===== config.mk =====
export PLATFORM = asap7
export DESIGN_NAME = ss_scan_driver
export DESIGN_NICKNAME = d
export VERILOG_FILES = /design/src/rtl/ss_scan_driver.sv
export SDC_FILE = /design/constraint.sdc
export NUM_CORES = 1
export LEC_CHECK = 0
export BUFFER_PORTS_ARGS = -buffer_cell BUFx2_ASAP7_75t_R
export CAP_MARGIN = 15
export CORE_UTILIZATION = 51
export CORNER = TC
export CTS_CLUSTER_DIAMETER = 40
export DETAILED_ROUTE_END_ITERATION = 16
export HOLD_SLACK_MARGIN = 6.0
export PLACE_DENSITY = 0.74
export SLEW_MARGIN = 30
export SYNTH_ARGS = -nofsm -noshare
export SYNTH_HDL_FRONTEND = slang
export SYNTH_SLANG_ARGS = --single-unit

===== constraint.sdc =====
# times in ps, capacitances in fF
create_clock -name clk -period 780 [get_ports clk]
set_clock_uncertainty 20 [all_clocks]
set_input_delay 156 -clock clk [delete_from_list [all_inputs] [get_ports clk]]
set_output_delay 156 -clock clk [all_outputs]
set_load 10 [all_outputs]

===== src/rtl/ss_scan_driver.sv =====
// Scan driver for an 8-digit seven-segment display: digit select, hex decode and anode gating.
// Latency: seg/dp_n are registered 1 cycle after digit_in; an is registered and aligned with cnt/sel.
// No backpressure: free-running slot counter, inputs are sampled every cycle and may change any time.
module ss_scan_driver #(
    parameter int REFRESH_DIV  = 100000,
    parameter int BLANK_CYCLES = 16
) (
    input  logic       clk,
    input  logic       rst,
    input  logic [3:0] digit_in,
    input  logic [7:0] digit_en,
    input  logic [7:0] dp_in,
    input  logic       lamp_test,
    output logic [2:0] sel,
    output logic [7:0] an,
    output logic [6:0] seg,
    output logic       dp_n
);

    localparam int CNT_W = (REFRESH_DIV > 2) ? $clog2(REFRESH_DIV) : 1;
    localparam logic [CNT_W-1:0] CNT_MAX   = CNT_W'(REFRESH_DIV - 1);
    localparam logic [CNT_W-1:0] BLANK_END = CNT_W'(BLANK_CYCLES);

    typedef enum logic {
        ST_BLANK = 1'b0,
        ST_SHOW  = 1'b1
    } state_t;

    state_t           r_state;
    state_t           w_state_nxt;
    logic [CNT_W-1:0] r_cnt;
    logic [CNT_W-1:0] w_cnt_nxt;
    logic [2:0]       r_sel;
    logic [2:0]       w_sel_nxt;
    logic             w_wrap;
    logic [7:0]       r_an;
    logic [7:0]       w_an_nxt;
    logic [6:0]       r_seg;
    logic [6:0]       w_seg_dec;
    logic             r_dp_n;

    // Next slot position and phase; the anode pattern is computed from the
    // next cnt/sel so the registered an lines up exactly with cnt/sel.
    always_comb begin
        w_wrap      = 1'b0;
        w_cnt_nxt   = r_cnt + CNT_W'(1);
        w_sel_nxt   = r_sel;
        w_state_nxt = ST_SHOW;
        w_an_nxt    = 8'hFF;
        if (r_cnt == CNT_MAX) begin
            w_wrap    = 1'b1;
            w_cnt_nxt = '0;
            w_sel_nxt = r_sel + 3'd1;
        end
        if (w_cnt_nxt < BLANK_END) begin
            w_state_nxt = ST_BLANK;
        end
        if (w_state_nxt == ST_SHOW && digit_en[w_sel_nxt]) begin
            w_an_nxt = ~(8'b1 << w_sel_nxt);
        end
    end

    // Hex to active-low segments {g,f,e,d,c,b,a}.
    always_comb begin
        w_seg_dec = 7'h7F;
        case (digit_in)
            4'h0: w_seg_dec = 7'b1000000;
            4'h1: w_seg_dec = 7'b1111001;
            4'h2: w_seg_dec = 7'b0100100;
            4'h3: w_seg_dec = 7'b0110000;
            4'h4: w_seg_dec = 7'b0011001;
            4'h5: w_seg_dec = 7'b0010010;
            4'h6: w_seg_dec = 7'b0000010;
            4'h7: w_seg_dec = 7'b1111000;
            4'h8: w_seg_dec = 7'b0000000;
            4'h9: w_seg_dec = 7'b0010000;
            4'hA: w_seg_dec = 7'b0001000;
            4'hB: w_seg_dec = 7'b0000011;
            4'hC: w_seg_dec = 7'b1000110;
            4'hD: w_seg_dec = 7'b0100001;
            4'hE: w_seg_dec = 7'b0000110;
            4'hF: w_seg_dec = 7'b0001110;
            default: w_seg_dec = 7'h7F;
        endcase
    end

    // Slot counter, digit select, phase and anode registers.
    always_ff @(posedge clk) begin
        if (rst) begin
            r_cnt   <= '0;
            r_sel   <= 3'd0;
            r_state <= ST_BLANK;
            r_an    <= 8'hFF;
        end else begin
            r_cnt   <= w_cnt_nxt;
            r_sel   <= w_sel_nxt;
            r_state <= w_state_nxt;
            r_an    <= w_an_nxt;
        end
    end

    // Segment/dp pipeline stage; the 1-cycle lag behind sel falls inside BLANK.
    always_ff @(posedge clk) begin
        if (rst) begin
            r_seg  <= 7'h7F;
            r_dp_n <= 1'b1;
        end else if (lamp_test) begin
            r_seg  <= 7'h00;
            r_dp_n <= 1'b0;
        end else begin
            r_seg  <= w_seg_dec;
            r_dp_n <= ~dp_in[r_sel];
        end
    end

    assign sel  = r_sel;
    assign an   = r_an;
    assign seg  = r_seg;
    assign dp_n = r_dp_n;

endmodule


==> metrics.md, run 1 <==
| Metric | Value |
|---|---|
| Htree depth | 2 |
| Count of cell types in the netlist | 32 |
| Vias per cell | 6.55 |
| Total GRT Usage | 0.0702 |
| Top post-synthesis cells by area | DFFHQNx1 32%, NAND2x1 7.1%, AO21x1 6.3%, AND3x1 6.0%, INVx1 4.9% |
| Hold_buf cts | 0 |
| Antenna Violating Nets Remaining | 0 |
| Post-Route WL | 568 µm |
| Tcrit/Tclk final | 0.583 |
| DR pass1 iterations | 4 |
| Worst setup EP type | output port |
| Top cells by count, synth | 37 x INVx1, 36 x DFFHQNx1, 27 x NAND2x1 |
| Worst-case clock buffer depth | 2 |
| Largest net degree at the start of global routing | 17 |
| Max-slew headroom | 0.578 |
| Dpl hpwl | 431 µm |
| Leak | 32.8 nW |
| Post-route cell area | 37.3 µm² |
| CTS tree | done |
| Unrepaired setup endpoints after global routing | false |
| Most numerous cell in the Yosys netlist | INVx1 |
| Post-synthesis async set-or-reset flop share | 0 |
| Cells after Synth | 285 |
| Cell Pwr Density | 2720 nW/µm² |
| Max Slew Vio Count | 0 |
| Layout area overhead | 12.0% |
| Mean routed wirelength per cell | 1.52 µm |
| Critical path class | reg -> out |
| Core area | 63.0 µm² |
| Largest driver fanout on the critical path | 15 |
| Die height | 10.1 µm |
| Hold Fails Final Rpt | 0 |
| Post-synthesis sequential area ratio | 0.316 |
| CTS root buf | BUFx2 |
| Die width | 10.1 µm |
| Num ports | 42 |
| Total Die Area | 102 µm² |
| Final worst path period need | 455 ps |
| Final #Nets | 338 |
| Worst Path Arrival | 279 ps |
| CTS sink cnt | 36 |
| Post_cts resized | 0 |
| DRC violations left | 0 |
| Pre-CTS setup slack | 363 ps |
| Iter 0 DRT Violations | 61 |
| Vias | 2,445 |
| HP Class | reg -> reg |
| First-pass GRT wire length | 950 µm |
| Antenna diodes | 0 |
| Max Cap Viol | 0 |
| Syn nets | 308 |
| Placed Instance Area | 36.6 µm² |
| Cell Rows | 29 |
| Worst-skew pair later-pin latency | 52 ps |
| Fraction of layout cells with a size suffix above 1 | 0.314 |
| Synthesized flop and latch total | 36 |
| Synth Flop Type | DFFHQNx1 |
| Clk pin slew, worst setup/hold paths | 33 ps |
| Status | complete, no violations |
| Post-route worst setup slack | 325 ps |
| Finish-stage setup viols | 0 |
| Fmax | 2200 MHz |
| Peak VDD IR | 0.000641 V |
| CP required | 604 ps |
| GPL Wtd Cong | 0.595 |
| Startpoint types | flop |
| Synth area leader | DFFHQNx1 |
| Total grt overflow | 0 |
| Sum Neg Setup Slack | 0 ps |
| Number of global-route vias before repair | 2,222 |
| Synthesized area | 33.3 µm² |
| Measured slew at the worst slew-check pin | 135 ps |
| Yosys top cell area share | 0.316 |
| Initial Util | 0.528 |
| YS warnings | 1 |
| Post-CTS setup buffers | 0 |
| Inserted Clock Buffers | 5 |
| Port Buffer Count | 41 |
| Syn_area_per_cell | 0.117 µm² |
-- state kept, by name (all words and copies together), names as in the netlist --
signal and flops:
an 8, dp_n 1, r_cnt 17, seg 7, sel 3
-- through the flow --
step                 power, W  hold WS, ps  std cells  utilization
finish               0.000101         48.9        373        0.591
global route         0.000104         52.7        373        0.591
CTS                  0.000102         48.0        373        0.591
detailed placement  0.0000736         48.4        366        0.581
global placement    0.0000736         48.7        366        0.581
floorplan           0.0000699         45.7        285            -
-- area by class of cell --
cell class / count / area [µm²]
fill: 350 / 25.7
multi-input combinational: 194 / 19.8
sequential: 36 / 10.5
timing repair buffer: 41 / 2.99
tap: 58 / 1.69
inverter: 37 / 1.62
clock buffer: 7 / 0.642
-- logic make-up (layout without fill, tap and decap cells) --
| logic type | Yosys count | in the layout | share of synthesized area |
|---|---|---|---|
| buf+inv | 55 | 85 | 0.0886 |
| simple gates | 126 | 126 | 0.355 |
| compound gates | 57 | 57 | 0.189 |
| fa+ha+maj | 1 | 1 | 0.00395 |
| xor+xnor | 10 | 10 | 0.0482 |
| flops | 36 | 36 | 0.316 |
-- worst max-delay path, stage by stage (launching register included) --
cell      delay, ps
DFFHQNx1        103
INVx1            66
BUFx2            56
-- per-layer routing --
metal	wire (µm)	vias to the layer above	global-route usage
M2	234	1277	0.163
M3	263	106	0.133
M5	19	0	0.0216
M6	0	0	0
M7	0	-	0
M4	51	24	0.0255
M1	-	1038	-
-- placed cells by master (no fill, tap or decap), types with 3 or more instances in the layout --
cell type and count:
AO22x1 3, AND5x1 3, NOR2x1 9, AND2x2 14
DFFHQNx1 36, XOR2x2 3, INVx1 37, OR2x2 8
OA211x2 7, AO32x1 4, OR3x1 18, OAI21x1 4
AO21x1 24, XNOR2x2 7, OR4x1 11, NAND2x1 27
OA21x2 7, OR5x1 3, AND4x1 4, NOR3x1 4
BUFx2 47, AND3x1 23
-- worst paths after layout --
kind              startpoint  endpoint  slack, ps  depth (start not counted)
setup reg to reg    r_cnt[1]     an[6]        355                          6
hold reg to reg     r_cnt[3]  r_cnt[3]         49                          2
setup / recovery      sel[1]    sel[1]        325                          2
hold / removal      r_cnt[3]  r_cnt[3]         49                          2
-- power by group --
part | total [W] | switching [W] | internal (W)
Combinational | 0.0000153 | 0.00000865 | 0.00000662
Sequential | 0.0000560 | 0.000000806 | 0.0000552
Clock | 0.0000301 | 0.0000170 | 0.0000131
Total | 0.000101 | 0.0000264 | 0.0000750
Power figures use the tool's default switching activity.
==> run 2, diff against run 1 <==
- PLACE_DENSITY: 0.74 -> 0.77
- clock period: 780 -> 410 ps (I/O delays scaled with it)
==> run 2 against run 1 <==
Cell count increased by 2.7%. Clock power increased by 99%. Worst setup slack got worse by 310 ps. Critical path depth increased by 4. Hold slack got worse by 11 ps. Register-to-register slack got worse by 340 ps. First-iteration DRC count decreased by 28%. Sequential power increased by 89%. Die area unchanged. Non-clock buffer count increased by 9. Power increased by 94%. Sequential share of layout area decreased by 0.64 points. Critical endpoint is now an[6]. Largest power group unchanged.
==> metrics.md, run 2 (synthesis results as in run 1) <==
| Metric | Value |
|---|---|
| Htree depth | 2 |
| WP buf/inv | 0 |
| Antenna Violating Nets Remaining | 0 |
| Peak VDD IR | 0.00183 V |
| Status | complete, no violations |
| CP most frequent cell | OR5x1 |
| Worst path max stage delay | 85 ps |
| Int Power | 0.000144 W |
| Post-CTS setup buffers | 0 |
| Sum Neg Setup Slack | 0 ps |
| Most flop-heavy register | r_cnt |
| Antenna diodes | 0 |
| Worst-skew pair later-pin latency | 54 ps |
| Cell Rows | 29 |
| Max-slew headroom | 0.678 |
| Dpl hpwl | 453 µm |
| WHS Path Cells | 2 |
| PnR Total Power | 0.000196 W |
| Layout area overhead | 14.6% |
| Hold_buf cts | 0 |
| Worst R2R Path Depth | 6 |
| Tcrit/Tclk final | 0.961 |
| RR Endpoint | an[6] |
| Fmax | 2540 MHz |
| HP Class | in -> reg |
| Inserted Clock Buffers | 5 |
| CTS sink cnt | 36 |
| Critical path class | reg -> reg |
| CTS tree | done |
| Num ports | 42 |
| Clk pin slew, worst setup/hold paths | 31 ps |
| Top delay family on crit path | simple AND/OR/NAND/NOR gates |
| Final hold slack | 38.3 ps |
| Core area | 63.0 µm² |
| Switching power | 0.0000521 W |
| Unrepaired setup endpoints after global routing | false |
| Initial Util | 0.528 |
| Die width | 10.1 µm |
| Max Slew Vio Count | 0 |
| Max Cap Viol | 0 |
| GPL Wtd Cong | 0.567 |
| Fraction of layout cells with a size suffix above 1 | 0.335 |
| Final #Nets | 347 |
| Worst reg2reg startpoint | r_cnt[4] |
| Largest driver fanout on the critical path | 11 |
| Final worst path period need | 394 ps |
| Vias per cell | 6.55 |
| Port Buffer Count | 41 |
| Post-Route WL | 582 µm |
| Most frequent cells in the layout | 47 x BUFx2, 37 x INVx1, 36 x DFFHQNx1 |
| Vias | 2,508 |
| Worst-case clock buffer depth | 2 |
| Flop-to-flop setup slack | 16 ps |
| Leak | 34.6 nW |
| CTS root buf | BUFx2 |
| DR pass1 iterations | 3 |
| Number of global-route vias before repair | 2,264 |
| Total Die Area | 102 µm² |
| Slowest CP cell | OR5x1 |
| Startpoint types | flop |
| Final core utilization | 0.605 |
| Comb pwr share | 0.155 |
| Clk pwr share | 0.305 |
| Iter 0 DRT Violations | 44 |
| Largest net degree at the start of global routing | 15 |
| Total grt overflow | 0 |
| Hold Fails Final Rpt | 0 |
| Fillers | 346 |
| Cell Pwr Density | 5150 nW/µm² |
| Mean routed wirelength per cell | 1.52 µm |
| Finish-stage setup viols | 0 |
| Die height | 10.1 µm |
| Post_cts resized | 0 |
| Most common cell after layout, fill and taps aside | BUFx2 |
| First-pass GRT wire length | 964 µm |
| Sequential power share | 0.540 |
| Worst Path Arrival | 427 ps |
| Max FFs per register | 17 |
| CP required | 443 ps |
| Measured slew at the worst slew-check pin | 103 ps |
| DRC violations left | 0 |
| Crit-path cells | OR5x1 > OR3x2 > OR3x1 > AND5x1 > AO221x1 > OR5x1 |
| Switching Share | 0.265 |
| Hold Path End | r_cnt[9] |
| Hold Crit Start | rst |
| Total GRT Usage | 0.0724 |
| Worst setup EP type | flop |
[run 2: worst max-delay path by stage]
stage / start / endpoint / cells after the start
floorplan: r_cnt[0] / an[6] / 7
global placement: r_cnt[4] / an[6] / 6
detailed placement: r_cnt[4] / an[6] / 6
CTS: r_cnt[4] / an[6] / 6
global route: r_cnt[4] / an[6] / 6
finish: r_cnt[4] / an[6] / 6
[run 2: metrics by stage]
step                      worst slack (ps)  cells  area [µm²]
after floorplan                       52.8    285        33.3
after detailed placement              20.7    375        37.4
after global placement                27.2    375        37.4
after CTS                             17.3    383        38.1
final                                 16.0    383        38.1
after global routing                  6.78    383        38.1
[run 2: area by class of cell]
cell class | instances | area (µm²) | share of cell area
multi-input cells | 194 | 19.8 | 0.520
well taps | 58 | 1.69 | 0.0444
clock buffers | 7 | 0.642 | 0.0168
clock inverters | 1 | 0.0729 | 0.00191
repair buffers | 50 | 3.78 | 0.0991
inverters | 37 | 1.62 | 0.0425
flip-flops and latches | 36 | 10.5 | 0.275
[run 2: worst reg2reg max path, stage delays in order, from the launching register on]
cell,delay [ps]
DFFHQNx1,69
OR5x1,85
OR3x2,61
OR3x1,43
AND5x1,29
AO221x1,39
OR5x1,49
[run 2: metal layers]
layer  vias up  GRT usage  routed length, µm
M3         121      0.138                266
M2        1307      0.164                231
M4          23     0.0255                 56
M7           -          0                  0
M1        1057          -                  -
M5           0     0.0254                 27
M6           0          0                  0
[run 2: power groups by stage]
stage          logic (W)  registers [W]  clock network [W]
5_1_grt        0.0000317       0.000106          0.0000636
2_1_floorplan  0.0000220       0.000111                  0
3_5_place_dp   0.0000304       0.000110                  0
3_3_place_gp   0.0000302       0.000110                  0
6_report       0.0000304       0.000106          0.0000599
4_1_cts        0.0000304       0.000106          0.0000603
==> run 3, diff against run 2 <==
- clock period: 410 -> 332 ps (I/O delays scaled with it)
==> run 3 against run 2 <==
The flow now finishes with violations (negative setup slack). Die area did not move. Clock power grew 75%. Combinational power increased by 27%. First-iteration DRC count is 2.3% lower. Maximum frequency up 18%. Non-clock buffer count is 25 higher. Hold slack worse by 19 ps. Clock-buffer cell count stayed put. Cell count rose by 6.5%. Sequential share of layout area fell by 1.9 points. Worst setup slack lost 17 ps. Critical path type unchanged. Largest power group unchanged.
==> metrics.md, run 3 (synthesis results as in run 1) <==
| Metric | Value |
|---|---|
| Measured slew at the worst slew-check pin | 84.7 ps |
| Critical path class | reg -> reg |
| HP Class | in -> reg |
| Number of global-route vias before repair | 2,500 |
| Crit path depth | 7 |
| CP most frequent cell | OR5x1 |
| Hold Fails Final Rpt | 0 |
| Final core utilization | 0.649 |
| Num ports | 42 |
| Worst-case clock buffer depth | 2 |
| Htree depth | 2 |
| Max FFs per register | 17 |
| Unrepaired setup endpoints after global routing | true |
| Most common cell after layout, fill and taps aside | BUFx2 |
| Peak VDD IR | 0.00237 V |
| Clk pin slew, worst setup/hold paths | 38 ps |
| Total GRT Usage | 0.0810 |
| Worst path max stage delay | 64 ps |
| Hold_buf cts | 0 |
| Cell Pwr Density | 6710 nW/µm² |
| Total Die Area | 102 µm² |
| Startpoint types | flop |
| WP buf/inv | 1 |
| DRC violations left | 0 |
| Max Cap Viol | 0 |
| Vias | 2,719 |
| Most flop-heavy register | r_cnt |
| Crit-path cells | BUFx6f > NAND2x1 > OR5x1 > OR3x1 > AND5x1 > AO221x1 > OR5x1 |
| Largest net degree at the start of global routing | 15 |
| Worst-skew pair later-pin latency | 54 ps |
| Die height | 10.1 µm |
| Fmax | 3000 MHz |
| Die width | 10.1 µm |
| CP required | 366 ps |
| DR pass1 iterations | 3 |
| Iter 0 DRT Violations | 43 |
| Max Slew Vio Count | 0 |
| CTS sink cnt | 36 |
| Core area | 63.0 µm² |
| Final worst path period need | 333 ps |
| Dpl hpwl | 501 µm |
| Status | finished with violations |
| First-pass GRT wire length | 1.07 mm |
| Inserted Clock Buffers | 5 |
| Cell Rows | 29 |
| Mean routed wirelength per cell | 1.59 µm |
| Most frequent cells in the layout | 46 x BUFx2, 37 x INVx1, 36 x DFFHQNx1 |
| Finish-stage setup viols | 2 |
| Worst setup EP type | flop |
| Antenna Violating Nets Remaining | 0 |
| Max-slew headroom | 0.735 |
| Worst Path Arrival | 367 ps |
| GPL Wtd Cong | 0.577 |
| WHS Path Cells | 2 |
| PnR Total Power | 0.000274 W |
| Initial Util | 0.528 |
| Tcrit/Tclk final | 1.00 |
| Failing checks | negative setup slack |
| Slowest CP cell | OR5x1 |
| Antenna diodes | 0 |
| Post-route worst setup slack | -1.45 ps |
| CTS tree | done |
| Total grt overflow | 0 |
| Largest driver fanout on the critical path | 11 |
| CTS root buf | BUFx2 |
| Layout area overhead | 23.0% |
| Fillers | 332 |
| Port Buffer Count | 41 |
| Post-Route WL | 647 µm |
| Final #Nets | 372 |
| Top delay family on crit path | simple AND/OR/NAND/NOR gates |
| Fraction of layout cells with a size suffix above 1 | 0.383 |
| Worst R2R Path Depth | 7 |
| Leak | 41.2 nW |
| Vias per cell | 6.66 |
run 3: cell count changes in the layout (fill, tap and decap cells not counted), sizes merged:
cell,change
BUF,+25
run 3: per-layer routing:
metal	wire length [µm]	vias up	track usage	part of all wire
M1	-	1107	-	-
M2	232	1423	0.165	0.36
M3	329	161	0.177	0.51
M4	65	28	0.0268	0.10
M5	21	0	0.0211	0.032
M6	0	0	0	0
M7	0	-	0	0
run 3: area by class of cell:
type | instances | area, µm² | area share
repair buffers | 75 | 6.20 | 0.152
multi-input cells | 194 | 19.8 | 0.484
clock buffers | 7 | 1.01 | 0.0246
flip-flops and latches | 36 | 10.5 | 0.257
well taps | 58 | 1.69 | 0.0414
inverters | 37 | 1.62 | 0.0396
clock inverters | 1 | 0.0729 | 0.00178
run 3: timing repair:
action / CTS / global route
pin swaps: 3 / 0
gates resized for setup: 0 / 0
endpoints found under the setup margin: 3 / 8
setup buffers: 0 / 1
run 3: final timing paths:
path	from	end	slack (ps)
min	rst	sel[2]	19
min reg2reg	r_cnt[0]	r_cnt[0]	58
max reg2reg	r_cnt[5]	an[6]	-1
max	r_cnt[5]	an[6]	-1
run 3: worst reg2reg max path, stage delays in order (launching register included):
cell,delay (ps)
DFFHQNx1,60
BUFx6f,25
NAND2x1,11
OR5x1,64
OR3x1,46
AND5x1,28
AO221x1,39
OR5x1,41
run 3: power breakdown:
group	leakage, nW	internal (W)	switching (W)	total (W)
Clock	1.44	0.0000589	0.0000462	0.000105
Combinational	31.8	0.0000168	0.0000218	0.0000387
Sequential	7.91	0.000130	0.00000101	0.000131
Total	41.2	0.000205	0.0000690	0.000274
run 3: stage by stage:
step / std cells / hold slack [ps] / cell area (µm²) / setup TNS (ps) / setup WS, ps
CTS: 407 / 19.6 / 40.8 / 0 / 0.371
global placement: 399 / 57.7 / 39.7 / 0 / 5.65
global route: 408 / 19.2 / 40.9 / -28.7 / -9.17
floorplan: 285 / 46.0 / 33.3 / -78.9 / -14.8
finish: 408 / 19.0 / 40.9 / -2.24 / -1.45
detailed placement: 399 / 57.8 / 39.7 / 0 / 3.08
